This design was run with a modified .lib file in place of the original IHP SG13G2 PDK's. Gate delays, capacitances and power were changed (see the excerpt below), so these are not the results of the original IHP SG13G2. The PDK's .lef, .gds and wire RC files are unchanged.

`src/rtl/seg7_pkg.sv`:
```
// Shared seven-segment definitions: segment typedef, blank pattern and the
// active-high hex decode table (bit0 = a ... bit6 = g).
package seg7_pkg;

  typedef logic [6:0] seg7_t;

  localparam seg7_t SEG7_OFF = 7'h00;

  // Entry 0 sits in the least significant slice, so SEG7_HEX_LUT[n] decodes n.
  localparam logic [15:0][6:0] SEG7_HEX_LUT = {
    7'h71, 7'h79, 7'h5E, 7'h39, 7'h7C, 7'h77, 7'h6F, 7'h7F,
    7'h07, 7'h7D, 7'h6D, 7'h66, 7'h4F, 7'h5B, 7'h06, 7'h3F
  };

endpackage

```
`src/rtl/hex_to_seg7.sv`:
```
// Combinational nibble to active-high seven-segment decoder, shared by any
// display consumer that needs a hex glyph.
module hex_to_seg7
  import seg7_pkg::*;
(
  input  logic [3:0] nibble_i,
  output seg7_t      seg_o
);

  assign seg_o = SEG7_HEX_LUT[nibble_i];

endmodule

```
`src/rtl/seg7_scan_driver.sv`:
```
// Time-multiplexed seven-segment scan driver with shadowed digits and blanking.
// Optional macro LEADING_ZERO_BLANK_EN also blanks leading zero digits.
module seg7_scan_driver
  import seg7_pkg::*;
#(
  parameter int NUM_DIGITS  = 4,
  parameter int REFRESH_DIV = 50000,
  parameter int ACTIVE_LOW  = 1,
  localparam int IDX_W = (NUM_DIGITS > 1) ? $clog2(NUM_DIGITS) : 1
) (
  input  logic                    clk,
  input  logic                    rst,
  input  logic [4*NUM_DIGITS-1:0] value,
  input  logic                    load,
  input  logic [NUM_DIGITS-1:0]   blank,
  output logic [6:0]              seg,
  output logic [NUM_DIGITS-1:0]   an,
  output logic [IDX_W-1:0]        digit_idx
);

  localparam int PRE_W = $clog2(REFRESH_DIV);
  localparam logic [PRE_W-1:0] PRE_LAST = PRE_W'(REFRESH_DIV - 1);
  localparam logic [IDX_W-1:0] IDX_LAST = IDX_W'(NUM_DIGITS - 1);
  localparam seg7_t POL_SEG = (ACTIVE_LOW != 0) ? 7'h7F : 7'h00;
  localparam logic [NUM_DIGITS-1:0] POL_AN = (ACTIVE_LOW != 0) ? '1 : '0;

  logic [4*NUM_DIGITS-1:0] val_q;
  logic [NUM_DIGITS-1:0]   blank_q;
  logic [PRE_W-1:0]        presc_q, presc_d;
  logic [IDX_W-1:0]        idx_q, idx_d;
  logic                    chg_q, chg_d;
  seg7_t                   seg_q, seg_d;
  logic [NUM_DIGITS-1:0]   an_q, an_d;

  logic                    tick;
  logic [3:0]              cur_nib;
  logic                    cur_blank;
  logic [NUM_DIGITS-1:0]   eff_blank;
  logic [NUM_DIGITS-1:0]   an_hi;
  seg7_t                   glyph;

`ifdef LEADING_ZERO_BLANK_EN
  logic [NUM_DIGITS-1:0] lz_q, lz_d;

  // A digit is a leading zero when it and every higher digit are zero.
  always_comb begin
    logic all_zero;
    all_zero = 1'b1;
    lz_d     = '0;
    for (int i = NUM_DIGITS - 1; i >= 1; i--) begin
      all_zero = all_zero & (value[4*i +: 4] == 4'h0);
      lz_d[i]  = all_zero;
    end
  end

  always_ff @(posedge clk) begin
    if (rst) begin
      lz_q <= '0;
    end else if (load) begin
      lz_q <= lz_d;
    end
  end

  assign eff_blank = blank_q | lz_q;
`else
  assign eff_blank = blank_q;
`endif

  assign tick = (presc_q == PRE_LAST);

  always_comb begin
    cur_nib   = 4'h0;
    cur_blank = 1'b0;
    an_hi     = '0;
    for (int i = 0; i < NUM_DIGITS; i++) begin
      an_hi[i] = (idx_q == IDX_W'(i));
      if (idx_q == IDX_W'(i)) begin
        cur_nib   = val_q[4*i +: 4];
        cur_blank = eff_blank[i];
      end
    end
  end

  hex_to_seg7 u_dec (
    .nibble_i (cur_nib),
    .seg_o    (glyph)
  );

  always_comb begin
    presc_d = tick ? '0 : presc_q + 1'b1;
    idx_d   = idx_q;
    if (tick) begin
      idx_d = (idx_q == IDX_LAST) ? '0 : idx_q + 1'b1;
    end
    chg_d = tick && (NUM_DIGITS > 1);
    seg_d = (cur_blank ? SEG7_OFF : glyph) ^ POL_SEG;
    // Anode stays dark for the first output cycle of a new digit (anti-ghosting).
    an_d  = (chg_q ? '0 : an_hi) ^ POL_AN;
  end

  always_ff @(posedge clk) begin
    if (rst) begin
      val_q   <= '0;
      blank_q <= '0;
      presc_q <= '0;
      idx_q   <= '0;
      chg_q   <= 1'b0;
      seg_q   <= POL_SEG;
      an_q    <= POL_AN;
    end else begin
      if (load) begin
        val_q   <= value;
        blank_q <= blank;
      end
      presc_q <= presc_d;
      idx_q   <= idx_d;
      chg_q   <= chg_d;
      seg_q   <= seg_d;
      an_q    <= an_d;
    end
  end

  assign seg       = seg_q;
  assign an        = an_q;
  assign digit_idx = idx_q;

endmodule

```
`config.mk`:
```
export PLATFORM = ihp-sg13g2
export DESIGN_NAME = seg7_scan_driver
export DESIGN_NICKNAME = d
export VERILOG_FILES = /design/src/rtl/seg7_pkg.sv /design/src/rtl/hex_to_seg7.sv /design/src/rtl/seg7_scan_driver.sv
export SDC_FILE = /design/constraint.sdc
export NUM_CORES = 1
export LEC_CHECK = 0
export ABC_AREA = 1
export BUFFER_PORTS_ARGS = -buffer_cell sg13g2_buf_2
export CORE_MARGIN = 20
export CORE_UTILIZATION = 61
export DETAILED_ROUTE_END_ITERATION = 8
export LIB_FILES = /design/modified/sg13g2_stdcell_typ_1p20V_25C.lib
export PLACE_DENSITY = 0.87
export SLEW_MARGIN = 20
export SYNTH_ARGS = -nofsm -noshare
export SYNTH_HDL_FRONTEND = slang
export SYNTH_SLANG_ARGS = --single-unit
```
`constraint.sdc`:
```
create_clock -name clk -period 2.04 [get_ports clk]
set_input_delay 0.408 -clock clk [delete_from_list [all_inputs] [get_ports clk]]
set_output_delay 0.408 -clock clk [all_outputs]
set_load 0.02 [all_outputs]
```
`ihp-sg13g2_excerpts/config.mk`:
```
# Some lines of ihp-sg13g2/config.mk
# A value set with ?= is a default, which the design's own settings replace.
export DONT_USE_CELLS += \
sg13g2_lgcp_1 \
sg13g2_sighold \
sg13g2_slgcp_1 \
sg13g2_dfrbp_2
export IO_PLACER_V ?= Metal2
export IO_PLACER_H ?= Metal3
export CORE_MARGIN ?= 17.5
export PLACE_DENSITY ?= 0.65
export MIN_ROUTING_LAYER    ?= Metal2
export MAX_ROUTING_LAYER    ?= Metal5
```
`ihp-sg13g2_excerpts/tech.lef`:
```
# Some lines of ihp-sg13g2/lef/sg13g2_tech.lef
LAYER Metal1
  TYPE ROUTING ;
  DIRECTION HORIZONTAL ;
  PITCH 0.42 ;
  WIDTH 0.16 ;
END Metal1
LAYER Metal2
  TYPE ROUTING ;
  DIRECTION VERTICAL ;
  PITCH 0.48 ;
  WIDTH 0.20 ;
END Metal2
LAYER Metal3
  TYPE ROUTING ;
  DIRECTION HORIZONTAL ;
  PITCH 0.42 ;
  WIDTH 0.20 ;
END Metal3
LAYER Metal4
  TYPE ROUTING ;
  DIRECTION VERTICAL ;
  PITCH 0.48 ;
  WIDTH 0.20 ;
END Metal4
LAYER Metal5
  TYPE ROUTING ;
  DIRECTION HORIZONTAL ;
  PITCH 0.42 ;
  WIDTH 0.20 ;
END Metal5
# Some lines of ihp-sg13g2/lef/sg13g2_stdcell.lef
SITE CoreSite
  CLASS CORE ;
  SIZE 0.48 BY 3.78 ;
END CoreSite
```
`ihp-sg13g2_excerpts/setRC.tcl`:
```
# Some lines of ihp-sg13g2/setRC.tcl
# kohm/um and pF/um, for estimates until the routed wires are extracted.
set_layer_rc -layer Metal2 -resistance 2.53519E-03 -capacitance 1.69121E-04
set_layer_rc -layer Metal3 -resistance 1.54329E-03 -capacitance 1.82832E-04
set_layer_rc -layer Metal4 -resistance 6.31424E-04 -capacitance 1.66454E-04
set_layer_rc -layer Metal5 -resistance 6.84051E-04 -capacitance 8.57431E-05
set_wire_rc -signal -resistance 2.07259E-03 -capacitance 1.73072E-04
set_wire_rc -clock -resistance 2.48603E-03 -capacitance 1.44812E-04
```
`ihp-sg13g2_excerpts/modified/cells.lib`:
```
/* modified .lib: these are not the original PDK's values */
/* An excerpt, not the whole library; the values are the modified ones that the flow read. Cells:
   for some kinds of gate, the type with the most total area after synthesis of the first run. It
   also covers part of the worst setup path after synthesis of the first run. Some of that path's
   arcs have their delay table, with only the index points near the path's slews and loads. The
   other tables are samples, cut to their first index points. Everything else is left out. */
/* /design/modified/sg13g2_stdcell_typ_1p20V_25C.lib (modified) */
library (sg13g2_stdcell_typ_1p20V_25C) {
  delay_model : table_lookup;
  capacitive_load_unit (1,pf);
  leakage_power_unit : "1pW";
  time_unit : "1ns";
  voltage_unit : "1V";
  input_threshold_pct_fall : 50;
  input_threshold_pct_rise : 50;
  nom_voltage : 1.2;
  output_threshold_pct_fall : 50;
  output_threshold_pct_rise : 50;
  slew_lower_threshold_pct_fall : 20;
  slew_lower_threshold_pct_rise : 20;
  slew_upper_threshold_pct_fall : 80;
  slew_upper_threshold_pct_rise : 80;
  power_lut_template (POWER_7x7ds1) {
    variable_1 : input_transition_time;
    variable_2 : total_output_net_capacitance;
  }
  lu_table_template (TIMING_DELAY_7x7ds1) {
    variable_1 : input_net_transition;
    variable_2 : total_output_net_capacitance;
  }
  power_lut_template (passive_POWER_7x1ds1) {
    variable_1 : input_transition_time;
  }
  cell (sg13g2_a21oi_1) {
    area : 9.072;
    cell_leakage_power : 65.2519;
    pin (Y) {
      direction : "output";
      function : "!((A1*A2)+B1)";
      timing () {
        related_pin : "A1";
        timing_sense : negative_unate;
        timing_type : combinational;
        cell_rise (TIMING_DELAY_7x7ds1) {
          index_1 ("0.0186, 0.0966");
          index_2 ("0.001, 0.0234");
          values ( \
            "0.0422192, 0.160833", \
            "0.065383, 0.190046" \
          );
        }
      }
      internal_power () {
        related_pin : "B1";
        rise_power (POWER_7x7ds1) {
          index_1 ("0.0186, 0.0966, 0.174");
          index_2 ("0.001, 0.0234");
          values ( \
            "0.00141106, 0.0016926", \
            "0.00137366, 0.00153601", \
            "0.00147055, 0.00148784" \
          );
        }
      }
    }
    pin (A1) {
      direction : "input";
      capacitance : 0.00367698;
      rise_capacitance : 0.00364282;
      fall_capacitance : 0.00371114;
    }
    pin (A2) {
      direction : "input";
      capacitance : 0.00372038;
      rise_capacitance : 0.0037769;
      fall_capacitance : 0.00366386;
    }
    pin (B1) {
      direction : "input";
      capacitance : 0.00351151;
      rise_capacitance : 0.00359754;
      fall_capacitance : 0.0034255;
    }
  }
  cell (sg13g2_and2_1) {
    area : 9.072;
    cell_leakage_power : 66.0528;
    pin (X) {
      direction : "output";
      function : "(A*B)";
      timing () {
        related_pin : "A";
        timing_sense : positive_unate;
        timing_type : combinational;
        cell_rise (TIMING_DELAY_7x7ds1) {
          index_1 ("0.0186, 0.0966");
          index_2 ("0.001, 0.0234");
          values ( \
            "0.0430934, 0.0878033", \
            "0.0640167, 0.109359" \
          );
        }
      }
    }
    pin (A) {
      direction : "input";
      capacitance : 0.00251713;
      rise_capacitance : 0.00251893;
      fall_capacitance : 0.00251533;
    }
    pin (B) {
      direction : "input";
      capacitance : 0.00251076;
      rise_capacitance : 0.0025636;
      fall_capacitance : 0.00245791;
    }
  }
  cell (sg13g2_buf_1) {
    area : 7.2576;
    cell_leakage_power : 56.2617;
    pin (X) {
      direction : "output";
      function : "A";
      timing () {
        related_pin : "A";
        timing_sense : positive_unate;
        timing_type : combinational;
        cell_rise (TIMING_DELAY_7x7ds1) {
          index_1 ("0.0186, 0.0966, 0.174");
          index_2 ("0.001, 0.0234, 0.039");
          values ( \
            "0.0412517, 0.0957114, 0.13188", \
            "0.0688687, 0.123859, 0.160086", \
            "0.086144, 0.141747, 0.177905" \
          );
        }
      }
    }
    pin (A) {
      direction : "input";
      capacitance : 0.0026029;
      rise_capacitance : 0.00263664;
      fall_capacitance : 0.00256916;
    }
  }
  cell (sg13g2_dfrbpq_1) {
    area : 48.9888;
    cell_leakage_power : 280.784;
    pin (Q) {
      direction : "output";
      function : "IQ";
      timing () {
        related_pin : "CLK";
        timing_sense : non_unate;
        timing_type : rising_edge;
        cell_rise (TIMING_DELAY_7x7ds1) {
          index_1 ("0.0186, 0.0966, 0.174");
          index_2 ("0.039, 0.0648, 0.108");
          values ( \
            "0.22779, 0.289598, 0.392404", \
            "0.260695, 0.322196, 0.42507", \
            "0.282657, 0.344148, 0.44699" \
          );
        }
      }
    }
    pin (CLK) {
      direction : "input";
      capacitance : 0.00246502;
      rise_capacitance : 0.00264272;
      fall_capacitance : 0.00225769;
      internal_power () {
        rise_power (passive_POWER_7x1ds1) {
          index_1 ("0.0186, 0.0966, 0.174");
          values ( \
            "0.00950025, 0.00916803, 0.00919073" \
          );
        }
      }
    }
    pin (D) {
      direction : "input";
      capacitance : 0.00126346;
      rise_capacitance : 0.00125448;
      fall_capacitance : 0.00127245;
    }
    pin (RESET_B) {
      direction : "input";
      capacitance : 0.00452713;
      rise_capacitance : 0.00453597;
      fall_capacitance : 0.00451976;
    }
    ff (IQ,IQN) {
      clear : "RESET_B'";
      clocked_on : "CLK";
      next_state : "D";
    }
  }
  cell (sg13g2_inv_1) {
    area : 5.4432;
    cell_leakage_power : 59.223;
    pin (Y) {
      direction : "output";
      function : "!(A)";
      timing () {
        related_pin : "A";
        timing_sense : negative_unate;
        timing_type : combinational;
        cell_fall (TIMING_DELAY_7x7ds1) {
          index_1 ("0.0966, 0.174, 0.3294");
          index_2 ("0.001, 0.0234");
          values ( \
            "0.0424621, 0.1261", \
            "0.0539353, 0.162528", \
            "0.0684459, 0.217039" \
          );
        }
      }
    }
    pin (A) {
      direction : "input";
      capacitance : 0.00364166;
      rise_capacitance : 0.00370738;
      fall_capacitance : 0.00357595;
    }
  }
  cell (sg13g2_nand2_1) {
    area : 7.2576;
    cell_leakage_power : 73.121;
    pin (Y) {
      direction : "output";
      function : "!(A*B)";
    }
    pin (A) {
      direction : "input";
      capacitance : 0.00349198;
      rise_capacitance : 0.00354244;
      fall_capacitance : 0.00344151;
    }
    pin (B) {
      direction : "input";
      capacitance : 0.00360353;
      rise_capacitance : 0.0037462;
      fall_capacitance : 0.00346084;
    }
  }
  cell (sg13g2_nand2b_1) {
    area : 9.072;
    pin (Y) {
      direction : "output";
      function : "!(!A_N*B)";
      timing () {
        related_pin : "A_N";
        timing_sense : positive_unate;
        timing_type : combinational;
        cell_rise (TIMING_DELAY_7x7ds1) {
          index_1 ("0.0186, 0.0966");
          index_2 ("0.001, 0.0234");
          values ( \
            "0.0369838, 0.0834697", \
            "0.0606632, 0.107554" \
          );
        }
      }
    }
    pin (A_N) {
      direction : "input";
      capacitance : 0.00271304;
      rise_capacitance : 0.00274924;
      fall_capacitance : 0.00267683;
    }
    pin (B) {
      direction : "input";
      capacitance : 0.0036607;
      rise_capacitance : 0.00380389;
      fall_capacitance : 0.00351752;
    }
  }
  cell (sg13g2_nor2_1) {
    area : 7.2576;
    cell_leakage_power : 64.6803;
    pin (Y) {
      direction : "output";
      function : "!(A+B)";
    }
    pin (A) {
      direction : "input";
      capacitance : 0.00294946;
      rise_capacitance : 0.00292181;
      fall_capacitance : 0.0029771;
    }
    pin (B) {
      direction : "input";
      capacitance : 0.00283149;
      rise_capacitance : 0.00290299;
      fall_capacitance : 0.00275998;
    }
  }
  cell (sg13g2_nor2_2) {
    area : 10.8864;
    pin (Y) {
      direction : "output";
      function : "!(A+B)";
      timing () {
        related_pin : "A";
        timing_sense : negative_unate;
        timing_type : combinational;
        cell_fall (TIMING_DELAY_7x7ds1) {
          index_1 ("0.0966, 0.174");
          index_2 ("0.001, 0.0234, 0.039, 0.0648");
          values ( \
            "0.0552456, 0.103922, 0.12847, 0.164559", \
            "0.0712905, 0.13536, 0.166204, 0.209015" \
          );
        }
      }
    }
    pin (A) {
      direction : "input";
      capacitance : 0.00562922;
      rise_capacitance : 0.00558487;
      fall_capacitance : 0.00567357;
    }
    pin (B) {
      direction : "input";
      capacitance : 0.00543619;
      rise_capacitance : 0.00557859;
      fall_capacitance : 0.00529378;
    }
  }
  cell (sg13g2_o21ai_1) {
    area : 9.072;
    cell_leakage_power : 74.7176;
    pin (Y) {
      direction : "output";
      function : "!((A1+A2)*B1)";
      timing () {
        related_pin : "A2";
        timing_sense : negative_unate;
        timing_type : combinational;
        cell_fall (TIMING_DELAY_7x7ds1) {
          index_1 ("0.0186, 0.0966");
          index_2 ("0.001, 0.0234");
          values ( \
            "0.026346, 0.0895609", \
            "0.041919, 0.113056" \
          );
        }
      }
      internal_power () {
        related_pin : "B1";
        rise_power (POWER_7x7ds1) {
          index_1 ("0.0186, 0.0966, 0.174");
          index_2 ("0.001, 0.0234, 0.039");
          values ( \
            "0.00208863, 0.002722, 0.0027126", \
            "0.00189948, 0.00243091, 0.00247898", \
            "0.00208235, 0.00225251, 0.00242068" \
          );
        }
      }
    }
    pin (A1) {
      direction : "input";
      capacitance : 0.00320297;
      rise_capacitance : 0.00329097;
      fall_capacitance : 0.00311497;
    }
    pin (A2) {
      direction : "input";
      capacitance : 0.00317357;
      rise_capacitance : 0.00335116;
      fall_capacitance : 0.00299598;
    }
    pin (B1) {
      direction : "input";
      capacitance : 0.00304915;
      rise_capacitance : 0.00313464;
      fall_capacitance : 0.00296366;
    }
  }
  cell (sg13g2_tiehi) {
    area : 7.2576;
    cell_leakage_power : 29.033;
    pin (L_HI) {
      direction : "output";
      function : "1";
    }
  }
}
```
Results with the modified .lib:
**Use of the excerpt's cells after synthesis of the first run**

Instances and area:

| cell type | count | area (µm²) |
|---|---|---|
| dfrbpq_1 | 50 | 2449.4 |
| o21ai_1 | 37 | 335.7 |
| a21oi_1 | 29 | 263.1 |
| inv_1 | 41 | 223.2 |
| nand2_1 | 28 | 203.2 |
| nor2_1 | 24 | 174.2 |
| nor2_2 | 7 | 76.2 |
| buf_1 | 8 | 58.1 |
| and2_1 | 5 | 45.4 |
| nand2b_1 | 4 | 36.3 |
| tiehi | 1 | 7.3 |
| types not in the excerpt (12) | 34 | 366.5 |
| all cells | 268 | 4238.4 |

**Cell delays on the worst setup path before layout of the first run**

Ideal clock, no wire load.

- Path type: reg2reg
- Clock arrival at the launching flip-flop: 0.0000 ns

Arc by arc:

| cell type | arc | edge in and out | slew at the input (ns) | output load (pF) | arc delay (ns) | output arrival (ns) |
|---|---|---|---|---|---|---|
| dfrbpq_1 | CLK -> Q | rise -> rise | 0.0000 | 0.0450 | 0.2344 | 0.2344 |
| nor2_2 | A -> Y | rise -> fall | 0.1632 | 0.0239 | 0.1320 | 0.3664 |
| inv_1 | A -> Y | fall -> rise | 0.0890 | 0.0034 | 0.0502 | 0.4166 |
| o21ai_1 | A2 -> Y | rise -> fall | 0.0389 | 0.0052 | 0.0428 | 0.4593 |
| nor3_2 | C -> Y | fall -> rise | 0.0351 | 0.0174 | 0.1424 | 0.6018 |
| inv_1 | A -> Y | rise -> fall | 0.1638 | 0.0117 | 0.1029 | 0.7046 |
| nor2_2 | B -> Y | fall -> rise | 0.0737 | 0.0129 | 0.0983 | 0.8029 |
| nand2b_1 | A_N -> Y | rise -> rise | 0.0889 | 0.0071 | 0.0710 | 0.8739 |
| nand2_1 | A -> Y | rise -> fall | 0.0354 | 0.0034 | 0.0325 | 0.9064 |
| nand2_1 | A -> Y | fall -> rise | 0.0338 | 0.0035 | 0.0245 | 0.9310 |
| nand2_1 | A -> Y | rise -> fall | 0.0222 | 0.0013 | 0.0230 | 0.9539 |

- Arrival time: 0.9539 ns
- Data required time: 1.9387 ns
- Path slack: 0.9847 ns

Results with the modified .lib:
==> results of run 1 <==
stage by stage:
step           std cells  power (mW)  hold WS [ns]  utilization
4_1_cts              368        1.72         0.266        0.773
2_1_floorplan        317        1.29         0.241            -
3_3_place_gp         353        1.34         0.254        0.746
5_1_grt              368        1.77         0.277        0.773
3_5_place_dp         353        1.35         0.253        0.746
6_report             368        1.71         0.267        0.773
power breakdown:
part | total, mW | switching (mW) | internal (mW)
logic | 0.146 | 0.101 | 0.0443
clock network | 0.369 | 0.201 | 0.168
registers | 1.19 | 0.0166 | 1.18
total | 1.71 | 0.319 | 1.39
cells by family (layout without fill, tap and decap cells):
family,after synthesis,count (layout)
AND/OR/NAND/NOR,99,99
AO/OA/AOI/OAI,68,68
flip-flops,50,50
buffers and inverters,50,101
other,1,50
state kept, by name (all words and copies together), names as in the netlist:
| name | count |
|---|---|
| an | 4 |
| digit_idx | 2 |
| chg_q | 1 |
| val_q | 16 |
| seg | 7 |
| blank_q | 4 |
| presc_q | 16 |
layer usage:
| layer | share of wire | wire [um] |
|---|---|---|
| Metal5 | 0 | 0 |
| Metal4 | 0.028 | 187 |
| Metal3 | 0.45 | 3060 |
| Metal2 | 0.52 | 3550 |
worst max path at each step:
stage | slack, ns | start | cells after the start | to
6_report | 0.82 | digit_idx[0]$_SDFFE_PP0P_ | 10 | seg[1]$_SDFF_PP1_
4_1_cts | 0.86 | digit_idx[0]$_SDFFE_PP0P_ | 10 | seg[1]$_SDFF_PP1_
3_5_place_dp | 0.87 | digit_idx[1]$_SDFFE_PP0P_ | 10 | seg[5]$_SDFF_PP1_
5_1_grt | 0.73 | digit_idx[0]$_SDFFE_PP0P_ | 10 | seg[1]$_SDFF_PP1_
2_1_floorplan | 0.98 | digit_idx[0]$_SDFFE_PP0P_ | 10 | seg[1]$_SDFF_PP1_
3_3_place_gp | 0.91 | digit_idx[1]$_SDFFE_PP0P_ | 10 | seg[1]$_SDFF_PP1_
worst max-delay path, stage by stage (launching register included):
cell and delay (ns):
dfrbpq_1 0.24, nor2_2 0.14, nand2_1 0.04, o21ai_1 0.03, nor2_1 0.19, inv_1 0.16
nor2_2 0.15, nand2b_1 0.08, nand2_1 0.04, nand2_1 0.03, nand2_1 0.03
cell usage after synthesis:
master | count | area (um^2)
a21oi_1 | 29 | 263
a221oi_1 | 1 | 14.5
a22oi_1 | 1 | 10.8
and2_1 | 5 | 45.4
and3_1 | 3 | 38.1
buf_1 | 8 | 58.1
dfrbpq_1 | 50 | 2450
inv_1 | 41 | 223
inv_4 | 1 | 10.9
nand2_1 | 28 | 203
nand2_2 | 1 | 10.9
nand2b_1 | 4 | 36.3
nand3_1 | 5 | 45.4
nand3b_1 | 1 | 12.7
nand4_1 | 6 | 65.3
nor2_1 | 24 | 174
nor2_2 | 7 | 76.2
nor2b_2 | 3 | 38.1
nor3_1 | 9 | 81.6
nor3_2 | 1 | 16.3
nor4_1 | 2 | 21.8
o21ai_1 | 37 | 336
tiehi | 1 | 7.26
layout make-up:
class	instances	area share
Clock buffer	15	0.0342
Inverter	42	0.0460
Multi-Input combinational cell	167	0.292
Sequential cell	50	0.481
Tie cell	50	0.0713
Timing Repair Buffer	44	0.0752
==> metrics.csv, run 1 <==
stage,metric,value,unit
cells_and_area,most frequent cells in the layout,"50 x dfrbpq_1, 50 x tiehi, 41 x inv_1, 37 x o21ai_1, 35 x buf_2",
critical_path,Worst Path Max Fanout,7,
global_routing,GR Metal4 Demand/Resource,0.00215,
yosys,Yosys reg bits,50,
yosys,synthesized cell area,4240,um^2
global_routing,Metal2 Use GR,0.162,
power_and_ir_drop,Power Density,335,nW/um^2
global_routing,vias in the first global route,1976,
detailed_routing,post-DR vias/cell,5.17,
place,HPWL after DPL,5290,um
timing,worst slew pin tran,0.220,ns
detailed_routing,wire per inst,18.5,um
clocking,CTS root buf,buf_4,
cells_and_area,area grow syn2layout,20.2,%
cells_and_area,number of diodes,0,
critical_path,"Arr. time, crit path",1.31,ns
timing,final setup fails,0,
critical_path,Worst Path Required,2.14,ns
cells_and_area,share of cells above drive strength 1,0.155,
flow_run,max-cap violations,0,
floorplanning,tap cells,0,
global_routing,largest net degree at the start of global routing,9,
clocking,clock sinks,50,
timing,Worst Slack Setup Final,0.822,ns
global_routing,Metal3 GRT Util,0.0986,
power_and_ir_drop,Worst VDD drop,3.20,mV
yosys,post-synthesis cell type count,23,
timing,Setup TNS Final,0,ns
clocking,clock slew at reported path FFs,0.04,ns
critical_path,R2R Path End,seg[1]$_SDFF_PP1_,
critical_path,r2r setup slk,0.82,ns
place,post-placement cell area,4920,um^2
detailed_routing,"antenna viol nets, final",0,
detailed_routing,vias post-DR,1903,
floorplanning,Starting Density,0.643,
timing,Final period util,0.597,
yosys,register area share after synthesis,0.578,
timing,final slew viol count,0,
critical_path,Worst Setup End Kind,flip-flop,
place,DP Worst Slack,0.870,ns
clocking,H-tree levels,3,
yosys,mux share of post-synthesis cell area,0,
power_and_ir_drop,leakage power,65.4,nW
detailed_routing,Total Routed Length,6790,um
timing,Max-slew headroom,0.912,
global_routing,first-pass GRT wire length,11100,um
clocking,CTS Hold Bufs,0,
cells_and_area,fill count,292,
cells_and_area,Storage cell area,2450,um^2
timing,FMAX,0.821,GHz
cells_and_area,nets,387,
clocking,TritonCTS Buffers,9,
global_routing,remaining global-route overflow,0,
critical_path,RR Startpoint,digit_idx[0]$_SDFFE_PP0P_,
timing,RSZ-0062 raised after global routing,false,
yosys,warnings from Yosys,1,
timing,Tmin final,1.22,ns
clocking,Resize count post-CTS,0,
yosys,synthesized-area fraction occupied by and/or/nand/nor cells,0.204,
clocking,CTS tree,built,
global_routing,initial antenna violation count,0,
floorplanning,row count,21,
cells_and_area,combined area of the multi-input logic cells,1490,um^2
run_status,status,"finished, final reports clean",
place,PortBufs,35,
global_routing,most used routing layer in global routing,Metal2,
timing,max-fanout violation count,0,
detailed_routing,Starting DRT DRC Count,51,
hold_path,worst hold stages,2,
clocking,Clock Tree Buf Depth,2,
yosys,Compound-Gate Fraction of Synth Area,0.147,
timing,Worst Skew,0.00509,ns
place,gpl congestion,0.522,
critical_path,CP startpoint kind,flip-flop,
critical_path,kind of critical path,flip-flop to flip-flop,
global_routing,GR Util All Layers,0.0636,
hold_path,Hold Crit Start,val_q[11]$_SDFFE_PP0P_,
timing,Final Hold Fails,0,
yosys,largest family of logic cells by synthesized area,simple AND/OR/NAND/NOR gates,
floorplanning,Ports,36,
critical_path,reg2reg path depth,10,
hold_path,worst hold path class,flip-flop to flip-flop,
yosys,Synth Instances,268,
cells_and_area,final instance area,5090,um^2
floorplanning,Die H,123,um
yosys,Syn Area/Cell,15.8,um^2
floorplanning,Die ar.,15200,um^2
detailed_routing,residual DRC count,0,
detailed_routing,DRT Pass-1 Iters,4,
hold_path,WHS Endpoint,val_q[11]$_SDFFE_PP0P_,
floorplanning,core region area,6590,um^2
clocking,clock insertion delay at the later pin of the skew report,0.19,ns
clocking,Post CTS Setup Buffer Count,0,
floorplanning,Die Width,123,um
yosys,XOR/XNOR Fraction of Synth Area,0,
Power figures use the tool's default switching activity.
==> run 2, diff against run 1 <==
- CORE_UTILIZATION: 61 -> 56
- PLACE_DENSITY: 0.87 -> 0.81
- clock period: 2.04 -> 1.3 ns (I/O delays scaled with it)
Results with the modified .lib:
==> run 2 against run 1 <==
Effect of this change: utilization fell by 6.3 points; routed wire length is 0.75% higher; via count decreased by 0.89%; critical path depth did not move; sequential cell count stayed put; sequential share of layout area down 0.068 points; critical path type unchanged; largest cell class unchanged.
==> metrics.csv, run 2 (same netlist as run 1, synthesis figures left out) <==
stage,metric,value,unit,change
run_status,status,"finished, final reports clean",,
critical_path,kind of critical path,flip-flop to flip-flop,,
timing,FMAX,0.868,GHz,+5.7%
global_routing,first-pass GRT wire length,11300,um,+1.8%
place,placed insts,354,,+0.28%
cells_and_area,Storage cell area,2450,um^2,unchanged
detailed_routing,Starting DRT DRC Count,43,,-16%
hold_path,worst hold path class,primary input to flip-flop,,
critical_path,CP startpoint kind,flip-flop,,
critical_path,"Arr. time, crit path",1.25,ns,-0.06 ns
clocking,Post CTS Setup Buffer Count,0,,unchanged
timing,max-fanout violation count,0,,unchanged
power_and_ir_drop,Design Power,2.68,mW,+57%
clocking,CTS tree,built,,
cells_and_area,final core utilization,0.710,,-0.0628
critical_path,Worst Setup End Kind,flip-flop,,
timing,final setup fails,0,,unchanged
global_routing,initial antenna violation count,0,,unchanged
place,HPWL after DPL,5490,um,+3.8%
clocking,Resize count post-CTS,0,,unchanged
timing,Setup TNS Final,0,ns,unchanged
timing,Final Hold Fails,0,,unchanged
floorplanning,Die Width,127,um,+3.0%
critical_path,critical path's slowest cell,dfrbpq_1,,
floorplanning,Die H,127,um,+3.0%
clocking,CTS Hold Bufs,0,,unchanged
cells_and_area,most frequent cells in the layout,"50 x dfrbpq_1, 50 x tiehi, 41 x inv_1, 37 x o21ai_1, 35 x buf_2",,
cells_and_area,"non-filler cells, final",369,,+0.27%
timing,RSZ-0062 raised after global routing,false,,
detailed_routing,post-DR vias/cell,5.11,,-1.2%
detailed_routing,DRT Pass-1 Iters,4,,unchanged
timing,tightest hold margin,0.219,ns,-0.0480 ns
global_routing,vias in the first global route,1939,,-1.9%
timing,Worst Skew,0.00557,ns,+0.000480 ns
detailed_routing,Total Routed Length,6850,um,+0.75%
global_routing,GR Util All Layers,0.0628,,-0.000816
cells_and_area,combined area of the multi-input logic cells,1490,um^2,unchanged
cells_and_area,area grow syn2layout,20.3,%,
power_and_ir_drop,Worst VDD drop,4.75,mV,+49%
detailed_routing,wire per inst,18.6,um,+0.48%
critical_path,CP max stage delay,0.22,ns,-0.02 ns
power_and_ir_drop,Power Density,525,nW/um^2,+57%
place,DP Worst Slack,0.163,ns,-0.707 ns
flow_run,max-cap violations,0,,unchanged
cells_and_area,final instance area,5100,um^2,+0.14%
cells_and_area,number of diodes,0,,unchanged
cells_and_area,share of cells above drive strength 1,0.154,,-0.000420
floorplanning,core region area,7190,um^2,+9.0%
timing,worst slew pin tran,0.226,ns,+0.00668 ns
global_routing,largest net degree at the start of global routing,9,,unchanged
clocking,CTS root buf,buf_4,,
clocking,clock slew at reported path FFs,0.04,ns,about the same
critical_path,Worst Path Max Fanout,7,,unchanged
clocking,clock insertion delay at the later pin of the skew report,0.19,ns,about the same
timing,Tmin final,1.15,ns,-0.0657 ns
timing,final slew viol count,0,,unchanged
floorplanning,Starting Density,0.590,,-0.0531
floorplanning,Ports,36,,unchanged
floorplanning,tap cells,0,,unchanged
clocking,Clock Tree Buf Depth,2,,unchanged
floorplanning,Die ar.,16100,um^2,+6.0%
critical_path,CP dominant cell by count,nand2_1,,
critical_path,crit path cell chain,nor2_2 > nand2_1 > o21ai_1 > nor2_1 > inv_1 > nor2_2 > nand2b_1 > nand2_1 > nand2_1 > nand2_1,,
floorplanning,row count,22,,+4.8%
critical_path,Worst Path Required,1.40,ns,-0.74 ns
global_routing,remaining global-route overflow,0,,unchanged
detailed_routing,vias post-DR,1886,,-0.89%
place,gpl congestion,0.511,,-2.0%
clocking,H-tree levels,3,,unchanged
place,post-placement cell area,4930,um^2,+0.15%
power_and_ir_drop,leakage power,82.9,nW,+27%
detailed_routing,residual DRC count,0,,unchanged
cells_and_area,fill count,353,,+21%
clocking,TritonCTS Buffers,9,,unchanged
place,PortBufs,35,,unchanged
cells_and_area,nets,388,,+0.26%
timing,Worst Slack Setup Final,0.148,ns,-0.674 ns
timing,Max-slew headroom,0.910,,-0.00266
detailed_routing,"antenna viol nets, final",0,,unchanged
clocking,clock sinks,50,,unchanged
timing,Final period util,0.886,,+0.289
run 2: final cells by class:
type / instances / share of cell area
flip-flops and latches: 50 / 0.480
multi-input cells: 167 / 0.292
repair buffers: 45 / 0.0765
tie cells: 50 / 0.0711
inverters: 42 / 0.0459
clock buffers: 15 / 0.0342
run 2: final timing paths:
kind	to	slack [ns]	start	cells past startpoint
worst max-delay path	seg[1]$_SDFF_PP1_	0.15	digit_idx[0]$_SDFFE_PP0P_	10
worst min-delay path	val_q[6]$_SDFFE_PP0P_	0.22	value[6]	3
worst max register to register	seg[1]$_SDFF_PP1_	0.15	digit_idx[0]$_SDFFE_PP0P_	10
worst min register to register	presc_q[0]$_SDFF_PP0_	0.27	presc_q[0]$_SDFF_PP0_	1
run 2: per-layer routing:
metal	global-route usage	routed length [um]	vias to the layer above
Metal4	0	152	0
Metal1	-	-	1059
Metal3	0.0934	2970	23
Metal5	0	0	-
Metal2	0.167	3730	804
run 2: where the power goes:
part	internal, mW	switching, mW	total, mW
Combinational	0.0695	0.161	0.230
Clock	0.264	0.316	0.580
Sequential	1.84	0.0257	1.87
Total	2.18	0.502	2.68
run 2: critical path: cells and delay by family (launching register included):
| family | cells | cell delay [ns] |
|---|---|---|
| buffers and inverters | 1 | 0.15 |
| DFF | 1 | 0.22 |
| AOI/OAI and AO/OA | 1 | 0.03 |
| and+or+nand+nor | 8 | 0.66 |
==> run 3, diff against run 2 <==
- BUFFER_PORTS_ARGS: -buffer_cell sg13g2_buf_2 -> -buffer_cell sg13g2_buf_1
Results with the modified .lib:
==> run 3 against run 2 <==
Effect of this change: routed wire length down 0.32%; cell area down 1.4%; non-clock buffer count down 1; sequential power about the same; worst hold slack worse by 0.0014 ns; power down 0.20%; largest power group unchanged; first-iteration DRC count up 44%; critical endpoint unchanged.
==> metrics.csv, run 3 (same netlist as run 1, synthesis figures left out) <==
stage,metric,value,unit,change
critical_path,CP dominant cell by count,nand2_1,,
critical_path,critical path's slowest cell,dfrbpq_1,,
timing,Final Hold Fails,0,,unchanged
floorplanning,Die Width,127,um,unchanged
critical_path,Worst Setup End Kind,flip-flop,,
floorplanning,Die H,127,um,unchanged
flow_run,max-cap violations,0,,unchanged
timing,Tmin final,1.18,ns,+0.0258 ns
cells_and_area,most frequent cells in the layout,"50 x dfrbpq_1, 50 x tiehi, 50 x buf_1, 41 x inv_1, 37 x o21ai_1",,
timing,FMAX,0.849,GHz,-2.2%
global_routing,initial antenna violation count,0,,unchanged
floorplanning,Die ar.,16100,um^2,unchanged
timing,worst slew pin tran,0.208,ns,-0.0181 ns
detailed_routing,post-DR vias/cell,5.19,,+1.5%
cells_and_area,area grow syn2layout,18.7,%,
clocking,Clock Tree Buf Depth,2,,unchanged
power_and_ir_drop,leakage power,83.5,nW,+0.83%
floorplanning,tap cells,0,,unchanged
critical_path,worst path bufs/invs,1,,unchanged
clocking,H-tree levels,3,,unchanged
cells_and_area,number of diodes,0,,unchanged
clocking,CTS root buf,buf_4,,
timing,Worst Slack Setup Final,0.122,ns,-0.0258 ns
timing,Setup TNS Final,0,ns,unchanged
cells_and_area,nets,387,,-0.26%
run_status,status,"finished, final reports clean",,
floorplanning,core region area,7190,um^2,unchanged
place,gpl congestion,0.501,,-2.0%
critical_path,Worst path top cell family by delay,simple AND/OR/NAND/NOR gates,,
global_routing,vias in the first global route,1884,,-2.8%
place,DP Worst Slack,0.153,ns,-0.00975 ns
clocking,Resize count post-CTS,0,,unchanged
critical_path,crit path cell chain,nor2_2 > nand2_1 > o21ai_1 > nor2_1 > inv_1 > nor2_2 > nand2b_1 > nand2_1 > nand2_1 > nand2_1,,
critical_path,CP startpoint kind,flip-flop,,
floorplanning,row count,22,,unchanged
clocking,clock sinks,50,,unchanged
timing,max-fanout violation count,0,,unchanged
detailed_routing,vias post-DR,1910,,+1.3%
global_routing,GR Util All Layers,0.0603,,-0.00249
detailed_routing,Starting DRT DRC Count,62,,+44%
detailed_routing,residual DRC count,0,,unchanged
floorplanning,Ports,36,,unchanged
cells_and_area,final core utilization,0.700,,-0.00985
detailed_routing,Total Routed Length,6820,um,-0.32%
power_and_ir_drop,Power Density,532,nW/um^2,+1.2%
timing,Final period util,0.906,,+0.0198
critical_path,"Arr. time, crit path",1.27,ns,+0.02 ns
global_routing,largest net degree at the start of global routing,9,,unchanged
timing,Max-slew headroom,0.917,,+0.00723
hold_path,worst hold path class,primary input to flip-flop,,
global_routing,remaining global-route overflow,0,,unchanged
clocking,Post CTS Setup Buffer Count,0,,unchanged
critical_path,kind of critical path,flip-flop to flip-flop,,
cells_and_area,share of cells above drive strength 1,0.0598,,-0.0947
clocking,TritonCTS Buffers,9,,unchanged
detailed_routing,wire per inst,18.5,um,about the same
detailed_routing,DRT Pass-1 Iters,4,,unchanged
clocking,clock slew at reported path FFs,0.04,ns,about the same
clocking,CTS tree,built,,
critical_path,Worst Path Max Fanout,6,,-1
place,PortBufs,35,,unchanged
power_and_ir_drop,Worst VDD drop,3.67,mV,-23%
timing,final slew viol count,0,,unchanged
critical_path,Worst Path Required,1.39,ns,about the same
critical_path,CP max stage delay,0.23,ns,about the same
global_routing,first-pass GRT wire length,10900,um,-3.3%
floorplanning,Starting Density,0.590,,unchanged
timing,Worst Skew,0.00348,ns,-0.00209 ns
place,HPWL after DPL,5460,um,-0.48%
timing,final setup fails,0,,unchanged
detailed_routing,"antenna viol nets, final",0,,unchanged
clocking,CTS Hold Bufs,0,,unchanged
clocking,clock insertion delay at the later pin of the skew report,0.19,ns,about the same
timing,RSZ-0062 raised after global routing,false,,
-- run 3: cell type report --
| type | instances | area (um^2) |
|---|---|---|
| timing repair buffer | 44 | 319 |
| inverter | 42 | 234 |
| multi-input combinational | 167 | 1490 |
| clock buffer | 15 | 174 |
| sequential | 50 | 2450 |
| fill | 348 | 2160 |
| tie | 50 | 363 |
-- run 3: final timing paths --
path                        startpoint                 endpoint  slack [ns]  cells after the start
max          digit_idx[1]$_SDFFE_PP0P_        seg[1]$_SDFF_PP1_        0.12                     10
max reg2reg  digit_idx[1]$_SDFFE_PP0P_        seg[1]$_SDFF_PP1_        0.12                     10
min                           blank[3]  blank_q[3]$_SDFFE_PP0P_        0.22                      3
min reg2reg    blank_q[0]$_SDFFE_PP0P_  blank_q[0]$_SDFFE_PP0P_        0.27                      2
-- run 3: worst min-delay path, delay by kind of cell --
kind | cells | cell delay [ns]
AOI/OAI and AO/OA | 1 | 0.05
buffers and inverters | 2 | 0.07
-- run 3: through the flow --
step                total power, mW  hold WS (ns)  cell area [um^2]  cells
global route                   2.77         0.209              5030    368
CTS                            2.69         0.207              5030    368
floorplan                      2.03         0.241              4590    317
detailed placement             2.10         0.262              4860    353
global placement               2.10         0.255              4860    353
finish                         2.67         0.218              5030    368
-- run 3: power by group --
group | total [mW] | switching [mW] | internal, mW
combinational | 0.219 | 0.161 | 0.0575
sequential | 1.87 | 0.0252 | 1.84
clock | 0.587 | 0.323 | 0.264
-- run 3: metal layers --
| metal | vias to the layer above | routed length [um] | track usage |
|---|---|---|---|
| Metal4 | 0 | 172 | 0 |
| Metal2 | 815 | 3710 | 0.163 |
| Metal3 | 30 | 2940 | 0.0878 |
| Metal1 | 1065 | - | - |
| Metal5 | - | 0 | 0 |
